This design was run with a modified .lib file in place of the original IHP SG13G2 PDK's. Gate delays, capacitances and power were changed (see the excerpt below), so these are not the results of the original IHP SG13G2. The PDK's .lef, .gds and wire RC files are unchanged.

<file path="src/rtl/pc_gen_rv32i_pkg.sv">
// Shared constants and encodings for the RV32I program-counter generator.
package pc_gen_rv32i_pkg;

  localparam int unsigned XLEN = 32;
  localparam logic [XLEN-1:0] RESET_PC_DEFAULT = 32'h0000_0000;

  typedef enum logic [1:0] {
    S_RUN  = 2'b00,
    S_HALT = 2'b01,
    S_TRAP = 2'b10
  } state_e;

  typedef enum logic [1:0] {
    CAUSE_NONE     = 2'b00,
    CAUSE_MISALIGN = 2'b01,
    CAUSE_RANGE    = 2'b10
  } trap_cause_e;

endpackage

</file>
<file path="src/rtl/pc_gen_rv32i.sv">
// RV32I fetch PC generator: next-PC selection, halt/trap control and retire counter.
module pc_gen_rv32i
  import pc_gen_rv32i_pkg::*;
#(
  parameter logic [XLEN-1:0] RESET_PC = RESET_PC_DEFAULT,
  parameter int unsigned     ROM_AW   = 6
) (
  input  logic            clock,
  input  logic            reset,
  input  logic            stall,
  input  logic            branch_taken,
  input  logic            jal,
  input  logic            jalr,
  input  logic [XLEN-1:0] imm,
  input  logic [XLEN-1:0] rs1_data,
  input  logic            halt_req,
  input  logic            resume,
  output logic [XLEN-1:0] PC,
  output logic [XLEN-1:0] PC_PLUS4,
  output logic            halted,
  output logic            trap,
  output logic [1:0]      trap_cause,
  output logic [XLEN-1:0] retired
);

  // One past the last valid byte address; 33 bits so ROM_AW up to 30 does not overflow.
  localparam logic [XLEN:0] PC_LIMIT = (XLEN+1)'(4) << ROM_AW;

  state_e          state_q, state_d;
  trap_cause_e     cause_q, cause_d;
  logic [XLEN-1:0] pc_q, pc_d;
  logic [XLEN-1:0] retired_q, retired_d;
  logic            halted_q, trap_q;

  logic [XLEN-1:0] pc_plus4;
  logic [XLEN-1:0] rel_target;
  logic [XLEN-1:0] jalr_target;
  logic [XLEN-1:0] target;
  logic            redirect;
  logic            target_oor;
  logic            seq_oor;

  assign pc_plus4    = pc_q + XLEN'(4);
  assign rel_target  = pc_q + imm;
  assign jalr_target = (rs1_data + imm) & ~XLEN'(1);
  assign seq_oor     = {1'b0, pc_plus4} >= PC_LIMIT;
  assign target_oor  = {1'b0, target} >= PC_LIMIT;

  // Redirect priority: jalr > jal > branch > sequential.
  always_comb begin
    redirect = 1'b0;
    target   = pc_plus4;
    if (jalr) begin
      redirect = 1'b1;
      target   = jalr_target;
    end else if (jal || branch_taken) begin
      redirect = 1'b1;
      target   = rel_target;
    end
  end

  // Next-state, next-PC and retire-count logic.
  always_comb begin
    state_d   = state_q;
    pc_d      = pc_q;
    retired_d = retired_q;
    cause_d   = cause_q;
    unique case (state_q)
      S_RUN: begin
        if (!stall) begin
          if (halt_req) begin
            retired_d = retired_q + XLEN'(1);
            state_d   = S_HALT;
          end else if (redirect && target[1]) begin
            state_d = S_TRAP;
            cause_d = CAUSE_MISALIGN;
          end else if (target_oor) begin
            state_d = S_TRAP;
            cause_d = CAUSE_RANGE;
          end else begin
            pc_d      = target;
            retired_d = retired_q + XLEN'(1);
          end
        end
      end
      S_HALT: begin
        if (resume) begin
          if (seq_oor) begin
            state_d = S_TRAP;
            cause_d = CAUSE_RANGE;
          end else begin
            pc_d    = pc_plus4;
            state_d = S_RUN;
          end
        end
      end
      S_TRAP: begin
        state_d = S_TRAP;
      end
      default: begin
        state_d = S_TRAP;
      end
    endcase
  end

  // Status flags are registered alongside the state so they carry no input path.
  always_ff @(posedge clock) begin
    if (reset) begin
      state_q   <= S_RUN;
      pc_q      <= RESET_PC;
      retired_q <= '0;
      cause_q   <= CAUSE_NONE;
      halted_q  <= 1'b0;
      trap_q    <= 1'b0;
    end else begin
      state_q   <= state_d;
      pc_q      <= pc_d;
      retired_q <= retired_d;
      cause_q   <= cause_d;
      halted_q  <= (state_d == S_HALT);
      trap_q    <= (state_d == S_TRAP);
    end
  end

  assign PC         = pc_q;
  assign PC_PLUS4   = pc_plus4;
  assign retired    = retired_q;
  assign halted     = halted_q;
  assign trap       = trap_q;
  assign trap_cause = cause_q;

endmodule

</file>
<file path="config.mk">
export PLATFORM = ihp-sg13g2
export DESIGN_NAME = pc_gen_rv32i
export DESIGN_NICKNAME = d
export VERILOG_FILES = /design/src/rtl/pc_gen_rv32i_pkg.sv /design/src/rtl/pc_gen_rv32i.sv
export SDC_FILE = /design/constraint.sdc
export NUM_CORES = 1
export LEC_CHECK = 0
export ABC_AREA = 1
export BUFFER_PORTS_ARGS = -buffer_cell sg13g2_buf_2
export CAP_MARGIN = 20
export CORE_MARGIN = 30
export CORE_UTILIZATION = 53
export CTS_CLUSTER_DIAMETER = 200
export DETAILED_ROUTE_END_ITERATION = 12
export LIB_FILES = /design/modified/sg13g2_stdcell_typ_1p20V_25C.lib
export PLACE_DENSITY = 0.8
export SYNTH_ARGS = -nofsm -noshare
export SYNTH_HDL_FRONTEND = slang
export SYNTH_SLANG_ARGS = --single-unit
</file>
<file path="constraint.sdc">
create_clock -name clock -period 2.2 [get_ports clock]
set_clock_uncertainty 0.05 [all_clocks]
set_input_delay 0.22 -clock clock [delete_from_list [all_inputs] [get_ports clock]]
set_output_delay 0.22 -clock clock [all_outputs]
set_load 0.03 [all_outputs]
</file>
<file path="ihp-sg13g2_excerpts/config.mk">
# Some lines of ihp-sg13g2/config.mk
# The design's config.mk overrides what is set with ?=.
export DONT_USE_CELLS += \
sg13g2_lgcp_1 \
sg13g2_sighold \
sg13g2_slgcp_1 \
sg13g2_dfrbp_2
export MIN_ROUTING_LAYER    ?= Metal2
export MAX_ROUTING_LAYER    ?= Metal5
</file>
<file path="ihp-sg13g2_excerpts/tech.lef">
# Some lines of ihp-sg13g2/lef/sg13g2_tech.lef
LAYER Metal1
  TYPE ROUTING ;
  DIRECTION HORIZONTAL ;
  PITCH 0.42 ;
  WIDTH 0.16 ;
END Metal1
LAYER Metal2
  TYPE ROUTING ;
  DIRECTION VERTICAL ;
  PITCH 0.48 ;
  WIDTH 0.20 ;
END Metal2
LAYER Metal3
  TYPE ROUTING ;
  DIRECTION HORIZONTAL ;
  PITCH 0.42 ;
  WIDTH 0.20 ;
END Metal3
LAYER Metal4
  TYPE ROUTING ;
  DIRECTION VERTICAL ;
  PITCH 0.48 ;
  WIDTH 0.20 ;
END Metal4
LAYER Metal5
  TYPE ROUTING ;
  DIRECTION HORIZONTAL ;
  PITCH 0.42 ;
  WIDTH 0.20 ;
END Metal5
# Some lines of ihp-sg13g2/lef/sg13g2_stdcell.lef
SITE CoreSite
  CLASS CORE ;
  SIZE 0.48 BY 3.78 ;
END CoreSite
</file>
<file path="ihp-sg13g2_excerpts/setRC.tcl">
# Some lines of ihp-sg13g2/setRC.tcl
# kohm/um and pF/um, for estimates until the routed wires are extracted.
set_layer_rc -layer Metal2 -resistance 2.53519E-03 -capacitance 1.69121E-04
set_layer_rc -layer Metal3 -resistance 1.54329E-03 -capacitance 1.82832E-04
set_layer_rc -layer Metal4 -resistance 6.31424E-04 -capacitance 1.66454E-04
set_layer_rc -layer Metal5 -resistance 6.84051E-04 -capacitance 8.57431E-05
set_wire_rc -signal -resistance 2.07259E-03 -capacitance 1.73072E-04
set_wire_rc -clock -resistance 2.48603E-03 -capacitance 1.44812E-04
</file>
<file path="ihp-sg13g2_excerpts/modified/cells.lib">
/* modified .lib: these are not the original PDK's values */
/* Excerpt of the modified library that the flow read. Cells: for some kinds of gate, the type with
   the most total area after synthesis of run 1. Some cells of the worst setup path after synthesis
   of run 1 are included. Delay tables are given for some arcs of that path, cut to the rows and
   columns near its slews and loads. The other tables are samples, cut to their first index points.
   Other cells, attributes and tables are omitted. */
/* /design/modified/sg13g2_stdcell_typ_1p20V_25C.lib (modified) */
library (sg13g2_stdcell_typ_1p20V_25C) {
  delay_model : table_lookup;
  capacitive_load_unit (1,pf);
  leakage_power_unit : "1pW";
  time_unit : "1ns";
  voltage_unit : "1V";
  input_threshold_pct_fall : 50;
  input_threshold_pct_rise : 50;
  nom_voltage : 1.2;
  output_threshold_pct_fall : 50;
  output_threshold_pct_rise : 50;
  slew_lower_threshold_pct_fall : 20;
  slew_lower_threshold_pct_rise : 20;
  slew_upper_threshold_pct_fall : 80;
  slew_upper_threshold_pct_rise : 80;
  power_lut_template (POWER_7x7ds1) {
    variable_1 : input_transition_time;
    variable_2 : total_output_net_capacitance;
  }
  lu_table_template (TIMING_DELAY_7x7ds1) {
    variable_1 : input_net_transition;
    variable_2 : total_output_net_capacitance;
  }
  power_lut_template (passive_POWER_7x1ds1) {
    variable_1 : input_transition_time;
  }
  cell (sg13g2_a21oi_1) {
    area : 9.072;
    cell_leakage_power : 73.2653;
    pin (Y) {
      direction : "output";
      function : "!((A1*A2)+B1)";
      max_capacitance : 0.3;
      timing () {
        related_pin : "A1";
        timing_sense : negative_unate;
        timing_type : combinational;
        cell_rise (TIMING_DELAY_7x7ds1) {
          index_1 ("0.0186, 0.0966, 0.174");
          index_2 ("0.001, 0.0234, 0.039");
          values ( \
            "0.0370591, 0.141175, 0.212301", \
            "0.0573918, 0.166818, 0.238279", \
            "0.0685219, 0.188377, 0.260747" \
          );
        }
      }
    }
    pin (A1) {
      direction : "input";
      capacitance : 0.00295364;
    }
    pin (A2) {
      direction : "input";
      capacitance : 0.0029885;
    }
    pin (B1) {
      direction : "input";
      capacitance : 0.00282072;
    }
  }
  cell (sg13g2_and2_1) {
    area : 9.072;
    cell_leakage_power : 94.9509;
    pin (X) {
      direction : "output";
      function : "(A*B)";
      max_capacitance : 0.3;
      timing () {
        related_pin : "A";
        timing_sense : positive_unate;
        timing_type : combinational;
        cell_rise (TIMING_DELAY_7x7ds1) {
          index_1 ("0.0186, 0.0966");
          index_2 ("0.001, 0.0234, 0.039");
          values ( \
            "0.0735902, 0.149941, 0.198451", \
            "0.109321, 0.186752, 0.235178" \
          );
        }
      }
    }
    pin (A) {
      direction : "input";
      capacitance : 0.00223745;
    }
    pin (B) {
      direction : "input";
      capacitance : 0.00223179;
    }
  }
  cell (sg13g2_buf_16) {
    area : 45.36;
    pin (X) {
      direction : "output";
      function : "A";
      max_capacitance : 4.8;
      timing () {
        related_pin : "A";
        timing_sense : positive_unate;
        timing_type : combinational;
        cell_fall (TIMING_DELAY_7x7ds1) {
          index_1 ("0.0186, 0.0966");
          index_2 ("0.001, 0.3744");
          values ( \
            "0.060598, 0.124378", \
            "0.0961507, 0.161172" \
          );
        }
      }
    }
    pin (A) {
      direction : "input";
      capacitance : 0.0138104;
    }
  }
  cell (sg13g2_buf_4) {
    area : 14.5152;
    cell_leakage_power : 199.039;
    pin (X) {
      direction : "output";
      function : "A";
      max_capacitance : 1.2;
    }
    pin (A) {
      direction : "input";
      capacitance : 0.00299874;
    }
  }
  cell (sg13g2_dfrbpq_1) {
    area : 48.9888;
    cell_leakage_power : 331.835;
    pin (Q) {
      direction : "output";
      function : "IQ";
      max_capacitance : 0.3;
      timing () {
        related_pin : "CLK";
        timing_sense : non_unate;
        timing_type : rising_edge;
        cell_rise (TIMING_DELAY_7x7ds1) {
          index_1 ("0.0186, 0.0966, 0.174");
          index_2 ("0.0234, 0.039");
          values ( \
            "0.217125, 0.259575", \
            "0.254508, 0.297071", \
            "0.279545, 0.322098" \
          );
        }
      }
    }
    pin (CLK) {
      direction : "input";
      capacitance : 0.00238192;
      internal_power () {
        rise_power (passive_POWER_7x1ds1) {
          index_1 ("0.0186, 0.0966, 0.174");
          values ( \
            "0.0201052, 0.0194021, 0.0194502" \
          );
        }
      }
    }
    pin (D) {
      direction : "input";
      capacitance : 0.00122087;
    }
    pin (RESET_B) {
      direction : "input";
      capacitance : 0.00437453;
    }
    ff (IQ,IQN) {
      clear : "RESET_B'";
      clocked_on : "CLK";
      next_state : "D";
    }
  }
  cell (sg13g2_inv_1) {
    area : 5.4432;
    cell_leakage_power : 64.2633;
    pin (Y) {
      direction : "output";
      function : "!(A)";
      max_capacitance : 0.3;
      internal_power () {
        related_pin : "A";
        rise_power (POWER_7x7ds1) {
          index_1 ("0.0186, 0.0966, 0.174");
          index_2 ("0.001, 0.0234, 0.039");
          values ( \
            "0.001488, 0.00191348, 0.00190763", \
            "0.00148756, 0.00167663, 0.00175176", \
            "0.00166737, 0.00162205, 0.00166743" \
          );
        }
      }
    }
    pin (A) {
      direction : "input";
      capacitance : 0.00240866;
    }
  }
  cell (sg13g2_inv_2) {
    area : 7.2576;
    pin (Y) {
      direction : "output";
      function : "!(A)";
      max_capacitance : 0.6;
      timing () {
        related_pin : "A";
        timing_sense : negative_unate;
        timing_type : combinational;
        cell_fall (TIMING_DELAY_7x7ds1) {
          index_1 ("0.0186, 0.0966");
          index_2 ("0.001, 0.0468");
          values ( \
            "0.0102087, 0.0422835", \
            "0.0201887, 0.0691769" \
          );
        }
      }
    }
    pin (A) {
      direction : "input";
      capacitance : 0.0047669;
    }
  }
  cell (sg13g2_nand2_1) {
    area : 7.2576;
    cell_leakage_power : 57.6844;
    pin (Y) {
      direction : "output";
      function : "!(A*B)";
      max_capacitance : 0.3;
    }
    pin (A) {
      direction : "input";
      capacitance : 0.00271277;
    }
    pin (B) {
      direction : "input";
      capacitance : 0.00279943;
    }
  }
  cell (sg13g2_nand2_2) {
    area : 10.8864;
    pin (Y) {
      direction : "output";
      function : "!(A*B)";
      max_capacitance : 0.6;
      timing () {
        related_pin : "A";
        timing_sense : negative_unate;
        timing_type : combinational;
        cell_fall (TIMING_DELAY_7x7ds1) {
          index_1 ("0.0186, 0.0966");
          index_2 ("0.001, 0.0468");
          values ( \
            "0.0274814, 0.127202", \
            "0.0481776, 0.168186" \
          );
        }
      }
    }
    pin (A) {
      direction : "input";
      capacitance : 0.00525612;
    }
    pin (B) {
      direction : "input";
      capacitance : 0.00537034;
    }
  }
  cell (sg13g2_nor2_1) {
    area : 7.2576;
    cell_leakage_power : 61.3634;
    pin (Y) {
      direction : "output";
      function : "!(A+B)";
      max_capacitance : 0.3;
      internal_power () {
        related_pin : "B";
        rise_power (POWER_7x7ds1) {
          index_1 ("0.0186, 0.0966, 0.174");
          index_2 ("0.001, 0.0234");
          values ( \
            "0.00386465, 0.0045875", \
            "0.00372033, 0.00414927", \
            "0.00398693, 0.004111" \
          );
        }
      }
    }
    pin (A) {
      direction : "input";
      capacitance : 0.00304068;
    }
    pin (B) {
      direction : "input";
      capacitance : 0.00291906;
    }
  }
  cell (sg13g2_nor3_2) {
    area : 16.3296;
    pin (Y) {
      direction : "output";
      function : "!(A+B+C)";
      max_capacitance : 0.6;
      timing () {
        related_pin : "C";
        timing_sense : negative_unate;
        timing_type : combinational;
        cell_rise (TIMING_DELAY_7x7ds1) {
          index_1 ("0.0186, 0.0966");
          index_2 ("0.001, 0.0468, 0.078");
          values ( \
            "0.0291677, 0.159721, 0.246178", \
            "0.0438023, 0.178189, 0.265097" \
          );
        }
      }
    }
    pin (A) {
      direction : "input";
      capacitance : 0.00575969;
    }
    pin (B) {
      direction : "input";
      capacitance : 0.0057518;
    }
    pin (C) {
      direction : "input";
      capacitance : 0.00557185;
    }
  }
  cell (sg13g2_o21ai_1) {
    area : 9.072;
    cell_leakage_power : 68.3856;
    pin (Y) {
      direction : "output";
      function : "!((A1+A2)*B1)";
      max_capacitance : 0.3;
      timing () {
        related_pin : "A1";
        timing_sense : negative_unate;
        timing_type : combinational;
        cell_rise (TIMING_DELAY_7x7ds1) {
          index_1 ("0.0186, 0.0966, 0.174");
          index_2 ("0.001, 0.0234");
          values ( \
            "0.0394365, 0.13194", \
            "0.0562555, 0.151059", \
            "0.0671916, 0.167421" \
          );
        }
      }
    }
    pin (A1) {
      direction : "input";
      capacitance : 0.00333783;
    }
    pin (A2) {
      direction : "input";
      capacitance : 0.00330719;
    }
    pin (B1) {
      direction : "input";
      capacitance : 0.00317753;
    }
  }
  cell (sg13g2_tiehi) {
    area : 7.2576;
    cell_leakage_power : 46.4529;
    pin (L_HI) {
      direction : "output";
      function : "1";
    }
  }
  cell (sg13g2_xnor2_1) {
    area : 14.5152;
    cell_leakage_power : 105.174;
    pin (Y) {
      direction : "output";
      function : "!(A^B)";
      max_capacitance : 0.3;
      timing () {
        related_pin : "A";
        timing_sense : non_unate;
        timing_type : combinational;
        cell_rise (TIMING_DELAY_7x7ds1) {
          index_1 ("0.0186, 0.0966, 0.174");
          index_2 ("0.001, 0.0234");
          values ( \
            "0.0391652, 0.134219", \
            "0.0589952, 0.15738", \
            "0.071314, 0.177384" \
          );
        }
      }
    }
    pin (A) {
      direction : "input";
      capacitance : 0.00421634;
    }
    pin (B) {
      direction : "input";
      capacitance : 0.00381623;
    }
  }
}
</file>
(results with the modified .lib)
**Cells and area after synthesis of run 1, for the excerpt's cell types**

Instances and area:

| library cell | count | area (um^2) |
|---|---|---|
| dfrbpq_1 | 68 | 3331.2 |
| nor2_1 | 334 | 2424.0 |
| inv_1 | 205 | 1115.9 |
| o21ai_1 | 84 | 762.0 |
| xnor2_1 | 45 | 653.2 |
| nor3_2 | 34 | 555.2 |
| nand2_1 | 67 | 486.3 |
| a21oi_1 | 39 | 353.8 |
| buf_4 | 19 | 275.8 |
| nand2_2 | 13 | 141.5 |
| buf_16 | 2 | 90.7 |
| and2_1 | 6 | 54.4 |
| inv_2 | 6 | 43.5 |
| tiehi | 1 | 7.3 |
| types not in the excerpt (17) | 356 | 3535.7 |
| total | 1279 | 13830.6 |

**Worst setup path after synthesis of run 1, arc by arc**

OpenSTA, ideal clock, no wires.

- Kind: register -> register
- Launch clock arrival: 0.0000 ns

Arc by arc:

| library cell | timing arc | edges | input slew (ns) | output load (pF) | arc delay (ns) |
|---|---|---|---|---|---|
| dfrbpq_1 | CLK -> Q | rise -> rise | 0.0000 | 0.0370 | 0.2453 |
| buf_8 | A -> X | rise -> rise | 0.1546 | 0.0182 | 0.1144 |
| nand2_2 | B -> Y | rise -> fall | 0.0280 | 0.0093 | 0.0541 |
| nor2_2 | B -> Y | fall -> rise | 0.0412 | 0.0087 | 0.0389 |
| inv_2 | A -> Y | rise -> fall | 0.0360 | 0.0082 | 0.0181 |
| nor3_2 | C -> Y | fall -> rise | 0.0128 | 0.0114 | 0.0575 |
| nand2_2 | A -> Y | rise -> fall | 0.0677 | 0.0144 | 0.0734 |
| nor3_2 | C -> Y | fall -> rise | 0.0613 | 0.0156 | 0.0795 |
| nand2_2 | A -> Y | rise -> fall | 0.0864 | 0.0116 | 0.0725 |
| nor3_2 | C -> Y | fall -> rise | 0.0621 | 0.0144 | 0.0763 |
| inv_2 | A -> Y | rise -> fall | 0.0821 | 0.0055 | 0.0228 |
| nor2_2 | B -> Y | fall -> rise | 0.0151 | 0.0087 | 0.0336 |
| [13 not listed] | -- | -- | -- | -- | -- |
| nor3_2 | C -> Y | fall -> rise | 0.0334 | 0.0024 | 0.0361 |
| inv_1 | A -> Y | rise -> fall | 0.0343 | 0.0054 | 0.0208 |
| nor3_2 | C -> Y | fall -> rise | 0.0154 | 0.0048 | 0.0395 |
| inv_2 | A -> Y | rise -> fall | 0.0421 | 0.0054 | 0.0168 |
| nor3_2 | C -> Y | fall -> rise | 0.0110 | 0.0048 | 0.0387 |
| inv_2 | A -> Y | rise -> fall | 0.0430 | 0.0082 | 0.0192 |
| nor4_2 | D -> Y | fall -> rise | 0.0135 | 0.0112 | 0.0772 |
| nor2_2 | B -> Y | rise -> fall | 0.0979 | 0.0327 | 0.0636 |
| buf_16 | A -> X | fall -> fall | 0.0450 | 0.0520 | 0.0814 |
| buf_16 | A -> X | fall -> fall | 0.0254 | 0.0282 | 0.0684 |
| nor3_1 | C -> Y | fall -> rise | 0.0206 | 0.0058 | 0.0619 |
| nor3_2 | B -> Y | rise -> fall | 0.0707 | 0.0012 | 0.0280 |

- Data arrival time: 2.2838 ns
- Data required time: 2.0306 ns
- Path slack: -0.2531 ns

(results with the modified .lib)
==> results_dict.tcl, run 1 <==
set metrics [dict create \
    drc 0 \
    min_path_type "in -> reg" \
    p_sw_mw 0.8762 \
    final_cells 1766 \
    p_seq_frac 0.492 \
    dp_slack_ps -262.7 \
    grt_usage 0.1005 \
    numPortBuffers 171 \
    start_util 0.5402 \
    setup_slack_ps -228.1 \
    max_freq_ghz 0.4118 \
    final_core_util 0.7536 \
    drv_fanout 1 \
    pwr-share-clk 0.362 \
    slowest_stage "dfrbpq_2" \
    crit_top_cell "nor2b_1" \
    gp_congestion 0.5308 \
    final_cell_mix "nor2_1 (304), buf_1 (225), inv_1 (215)" \
    rows 42 \
    switching_share 0.1378 \
    final.min_clock_period_ps 2428 \
    grt_max_degree 17 \
    cts_root_buf "buf_8" \
    clk_pin_slew_worst_paths_ps 30 \
    cellLeakagePower_nw 383.1 \
    synth-seq-area-share 0.2409 \
    synthDistinctLibCells 31 \
    die_w_um 221.5 \
    setup_viol_count_final 69 \
    cp.required_ps 2290 \
    tightest_slew_ps 347.5 \
    startpoint_type "flop" \
    drt_first_pass_iters 6 \
    clockBufferDepth 2 \
    synth_area_um2 13830 \
    grt_antenna_before_repair 0 \
    fillers 1221 \
    synth-seq-cells 68 \
    first_iter_violations 772 \
    htreeDepth 4 \
    fin_nets 1828 \
    seqCellArea_um2 3339 \
    synth_warnings 1 \
    die_area_um2 49080 \
    ys.flop_type "dfrbpq_1" \
    cap_violations 0 \
    fin_total_pwr_mw 6.360 \
    syn2layout_area_growth_pct 39.51 \
    drive_above_1_share 0.2486 \
    rsz0062_at_grt "true" \
    nWellTaps 0 \
    wl_um 40900 \
    grt_pass1_wl_um 57440 \
    syn_inst 1279 \
    dp_hpwl_um 30800 \
    maxSlewHeadroom 0.8614 \
    path_class "reg -> reg" \
    layout_commonest_cell "nor2_1" \
    crit_path_end_kind "flop" \
    clock-sinks 68 \
    syn_avg_cell_area_um2 10.81 \
    cts_tree "done" \
    n_antenna_cell 0 \
    violations "max-fanout violations, negative setup slack" \
    grt_pass1_vias 9010 \
    dp.cells 1679 \
    arrival_ps 2520 \
    internal_power_mw 5.484 \
    slew_violations 0 \
    hold_viol_final 0 \
    cts-hold-fix-buffers 0 \
    status "finished, violations left" \
    vias_per_cell 5.553 \
    p_comb_frac 0.146 \
    ir_drop_mv 11.71 \
    worstPathMaxFanout 6 \
    worst_hold_slack_ps 63.17 \
    core_um2 25600 \
    wl_per_cell_um 23.16 \
    pin_count 172 \
    dr_total_vias 9807 \
    die_h_um 221.5 \
    grt_overflow 0 \
    period_share 1.104 \
    ant_nets 0 \
    multiInputGateArea_um2 9286 \
    slowest_delay_ps 180 \
    power.density_nw_per_um2 329.6 \
    cts_made_buffers 17 \
    clk_latency_ps 260 \
]
[critical path, delay by kind of cell (launching register included)]
family	cells	cell delay [ps]
simple gates	35	1530
buf+inv	6	470
flops	1	180
compound gates	1	50
[final timing paths]
kind              startpoint         end  slack, ps  depth (start not counted)
setup / recovery       PC[2]      PC[14]       -230                         42
hold / removal         reset  retired[3]         60                          2
hold reg to reg   retired[2]  retired[2]        220                          2
setup reg to reg       PC[2]      PC[14]       -230                         42
[cells by family (layout without fill, tap and decap cells)]
group	count (synthesis)	in the layout	share of synthesized area
compound gates	139	139	0.09336
xor+xnor	57	57	0.05982
buf+inv	264	684	0.1416
flops	68	68	0.2409
other cells	1	68	0.0005247
simple gates	750	750	0.4639
[what timing repair did]
| item | CTS | global route |
|---|---|---|
| gates resized for setup | 61 | 145 |
| setup buffers | 34 | 31 |
| gates cloned | 0 | 0 |
| setup endpoints to repair | 68 | 73 |
| pin swaps | 11 | 26 |
[sequential cells by signal (all words and copies together) (netlist names)]
signal / flops
PC: 32
retired: 32
trap_cause: 2
state_q: 1
halted: 1
[cell type report]
class                   count  share of cell area
clock buffers              17             0.03883
inverters                 212             0.06084
repair buffers            443              0.2171
tie cells                  68             0.02558
flip-flops and latches     68              0.1730
multi-input cells         946              0.4812
clock inverters            12            0.003385
[metrics by stage]
step | instance area, um^2 | TNS [ps]
after floorplan | 14420 | -6573
after global placement | 16730 | -10710
after detailed placement | 16730 | -14160
after CTS | 18200 | -6688
after global routing | 19300 | -23520
final | 19300 | -11790
[cells in the mapped netlist, types with 2 or more instances]
master      n  share of area
xnor2_1    45          0.047
inv_1     205          0.081
a21oi_1    39          0.026
inv_2       6         0.0031
buf_8      11          0.019
a22oi_1    15          0.012
nor3_2     34          0.040
nand2_1    67          0.035
buf_4      19          0.020
nand2b_1   18          0.012
buf_2       5         0.0033
nor2_2     13          0.010
o21ai_1    84          0.055
nor2_1    334           0.18
nor3_1    129          0.085
buf_16      2         0.0066
dfrbpq_1   68           0.24
and2_1      6         0.0039
nand2_2    13          0.010
xor2_1     12          0.013
nand3_1     3         0.0020
and3_1      3         0.0028
buf_1      14         0.0073
nor4_1     11         0.0087
nor2b_1   117          0.077
[per-layer routing]
layer   share of wire  wire length [um]  track usage  up-vias
Metal1              -                 -            -     4921
Metal2           0.53             21520       0.2589     4348
Metal3           0.39             15860       0.1491      532
Metal4          0.085              3487     0.006339        6
Metal5        0.00078                32            0        -
[power by group through the flow]
stage / registers [mW] / clock network, mW / logic, mW
2_1_floorplan: 3.18 / 0 / 0.565
3_3_place_gp: 3.15 / 0 / 0.788
3_5_place_dp: 3.15 / 0 / 0.800
4_1_cts: 3.13 / 2.32 / 0.849
5_1_grt: 3.13 / 2.37 / 0.994
6_report: 3.13 / 2.30 / 0.927
Note: power is estimated with default switching activity, not from simulation.
==> run 2: changes to the inputs <==
--- a/config.mk
+++ b/config.mk
@@ -13,7 +13,9 @@
 export CTS_CLUSTER_DIAMETER = 200
 export DETAILED_ROUTE_END_ITERATION = 12
 export LIB_FILES = /design/modified/sg13g2_stdcell_typ_1p20V_25C.lib
+export MAX_ROUTING_LAYER = Metal4
 export PLACE_DENSITY = 0.8
+export RECOVER_POWER = 50
 export SYNTH_ARGS = -nofsm -noshare
 export SYNTH_HDL_FRONTEND = slang
 export SYNTH_SLANG_ARGS = --single-unit
(results with the modified .lib)
==> results_dict.tcl, run 2 (same netlist as run 1, synthesis figures left out) <==
set metrics [dict create \
    grt_antenna_before_repair 0 \
    final_core_util 0.7526 \
    nWellTaps 0 \
    vias_per_cell 5.566 \
    n_antenna_cell 0 \
    fillers 1242 \
    setup_viol_count_final 69 \
    final_area_um2 19270 \
    wl_per_cell_um 23.17 \
    clk_latency_ps 260 \
    crit_top_cell "nor2b_1" \
    grt_pass1_wl_um 57490 \
    cellLeakagePower_nw 380.8 \
    hold_viol_final 0 \
    rows 42 \
    die_area_um2 49080 \
    cp.required_ps 2290 \
    setup_tns_ps -12160 \
    max_freq_ghz 0.4108 \
    first_iter_violations 766 \
    grt_pass1_vias 9078 \
    clock-sinks 68 \
    fin_nets 1830 \
    cts_tree "done" \
    seqCellArea_um2 3339 \
    dp_slack_ps -262.7 \
    clockBufferDepth 2 \
    gp_congestion 0.6605 \
    slew_violations 0 \
    numPortBuffers 171 \
    drive_above_1_share 0.2336 \
    final_cells 1768 \
    drc 0 \
    crit_path_end_kind "flop" \
    arrival_ps 2520 \
    fin_total_pwr_mw 6.354 \
    wl_um 40970 \
    die_h_um 221.5 \
    setup_slack_ps -234.0 \
    slowest_stage "dfrbpq_2" \
    drt_first_pass_iters 5 \
    syn2layout_area_growth_pct 39.33 \
    worstPathMaxFanout 6 \
    tightest_slew_ps 348.1 \
    final_cell_mix "nor2_1 (305), buf_1 (251), inv_1 (215)" \
    startpoint_type "flop" \
    start_util 0.5402 \
    core_um2 25600 \
    multiInputGateArea_um2 9275 \
    status "finished, violations left" \
    worst_hold_slack_ps 66.14 \
    path_class "reg -> reg" \
    grt_overflow 0 \
    power.density_nw_per_um2 329.7 \
    cts_made_buffers 17 \
    maxSlewHeadroom 0.8612 \
    htreeDepth 4 \
    min_path_type "in -> reg" \
    final.min_clock_period_ps 2434 \
    ant_nets 0 \
    dp_hpwl_um 30800 \
    drv_fanout 1 \
    grt_usage 0.1388 \
    violations "max-fanout violations, negative setup slack" \
    pin_count 172 \
    slowest_delay_ps 180 \
    cap_violations 0 \
    rsz0062_at_grt "true" \
    period_share 1.106 \
    cts-hold-fix-buffers 0 \
    dp.cells 1679 \
    die_w_um 221.5 \
    clk_pin_slew_worst_paths_ps 30 \
    cts_root_buf "buf_8" \
    grt_max_degree 17 \
    dr_total_vias 9841 \
    ir_drop_mv 9.527 \
    dpl_cell_area_um2 16730 \
    layout_commonest_cell "nor2_1" \
]
## run 2: repair_timing
| action | in CTS | in global routing |
|---|---|---|
| pin swaps | 11 | 27 |
| setup buffers | 34 | 33 |
| gates resized for setup | 61 | 147 |
| endpoints found under the setup margin | 68 | 73 |
## run 2: critical path: cells and delay by family, from the launching register on
kind	cells	cell delay, ps
AND/OR/NAND/NOR	35	1550
flip-flops	1	180
buffers and inverters	6	460
AO/OA/AOI/OAI	1	50
## run 2: final cells by class
| cell class | instances | share of cell area |
|---|---|---|
| flip-flops and latches | 68 | 0.1732 |
| tie cells | 68 | 0.02561 |
| inverters | 212 | 0.06092 |
| repair buffers | 445 | 0.2166 |
| clock inverters | 12 | 0.003390 |
| multi-input cells | 946 | 0.4813 |
| clock buffers | 17 | 0.03889 |
## run 2: worst paths after layout
check,startpoint,end,slack (ps),depth (start not counted)
hold reg to reg,retired[2],retired[2],220,2
setup / recovery,PC[2],PC[9],-230,42
hold / removal,reset,retired[3],70,2
setup reg to reg,PC[2],PC[9],-230,42
## run 2: metal layers
metal	global-route usage	wire length [um]
Metal3	0.1495	16020
Metal4	0.006964	3727
Metal5	-	0
Metal2	0.2572	21220
## run 2: power by group
group	total, mW	switching, mW	internal (mW)
Combinational	0.925	0.422	0.503
Sequential	3.13	0.0183	3.11
Clock	2.30	0.432	1.86
Total	6.35	0.872	5.48
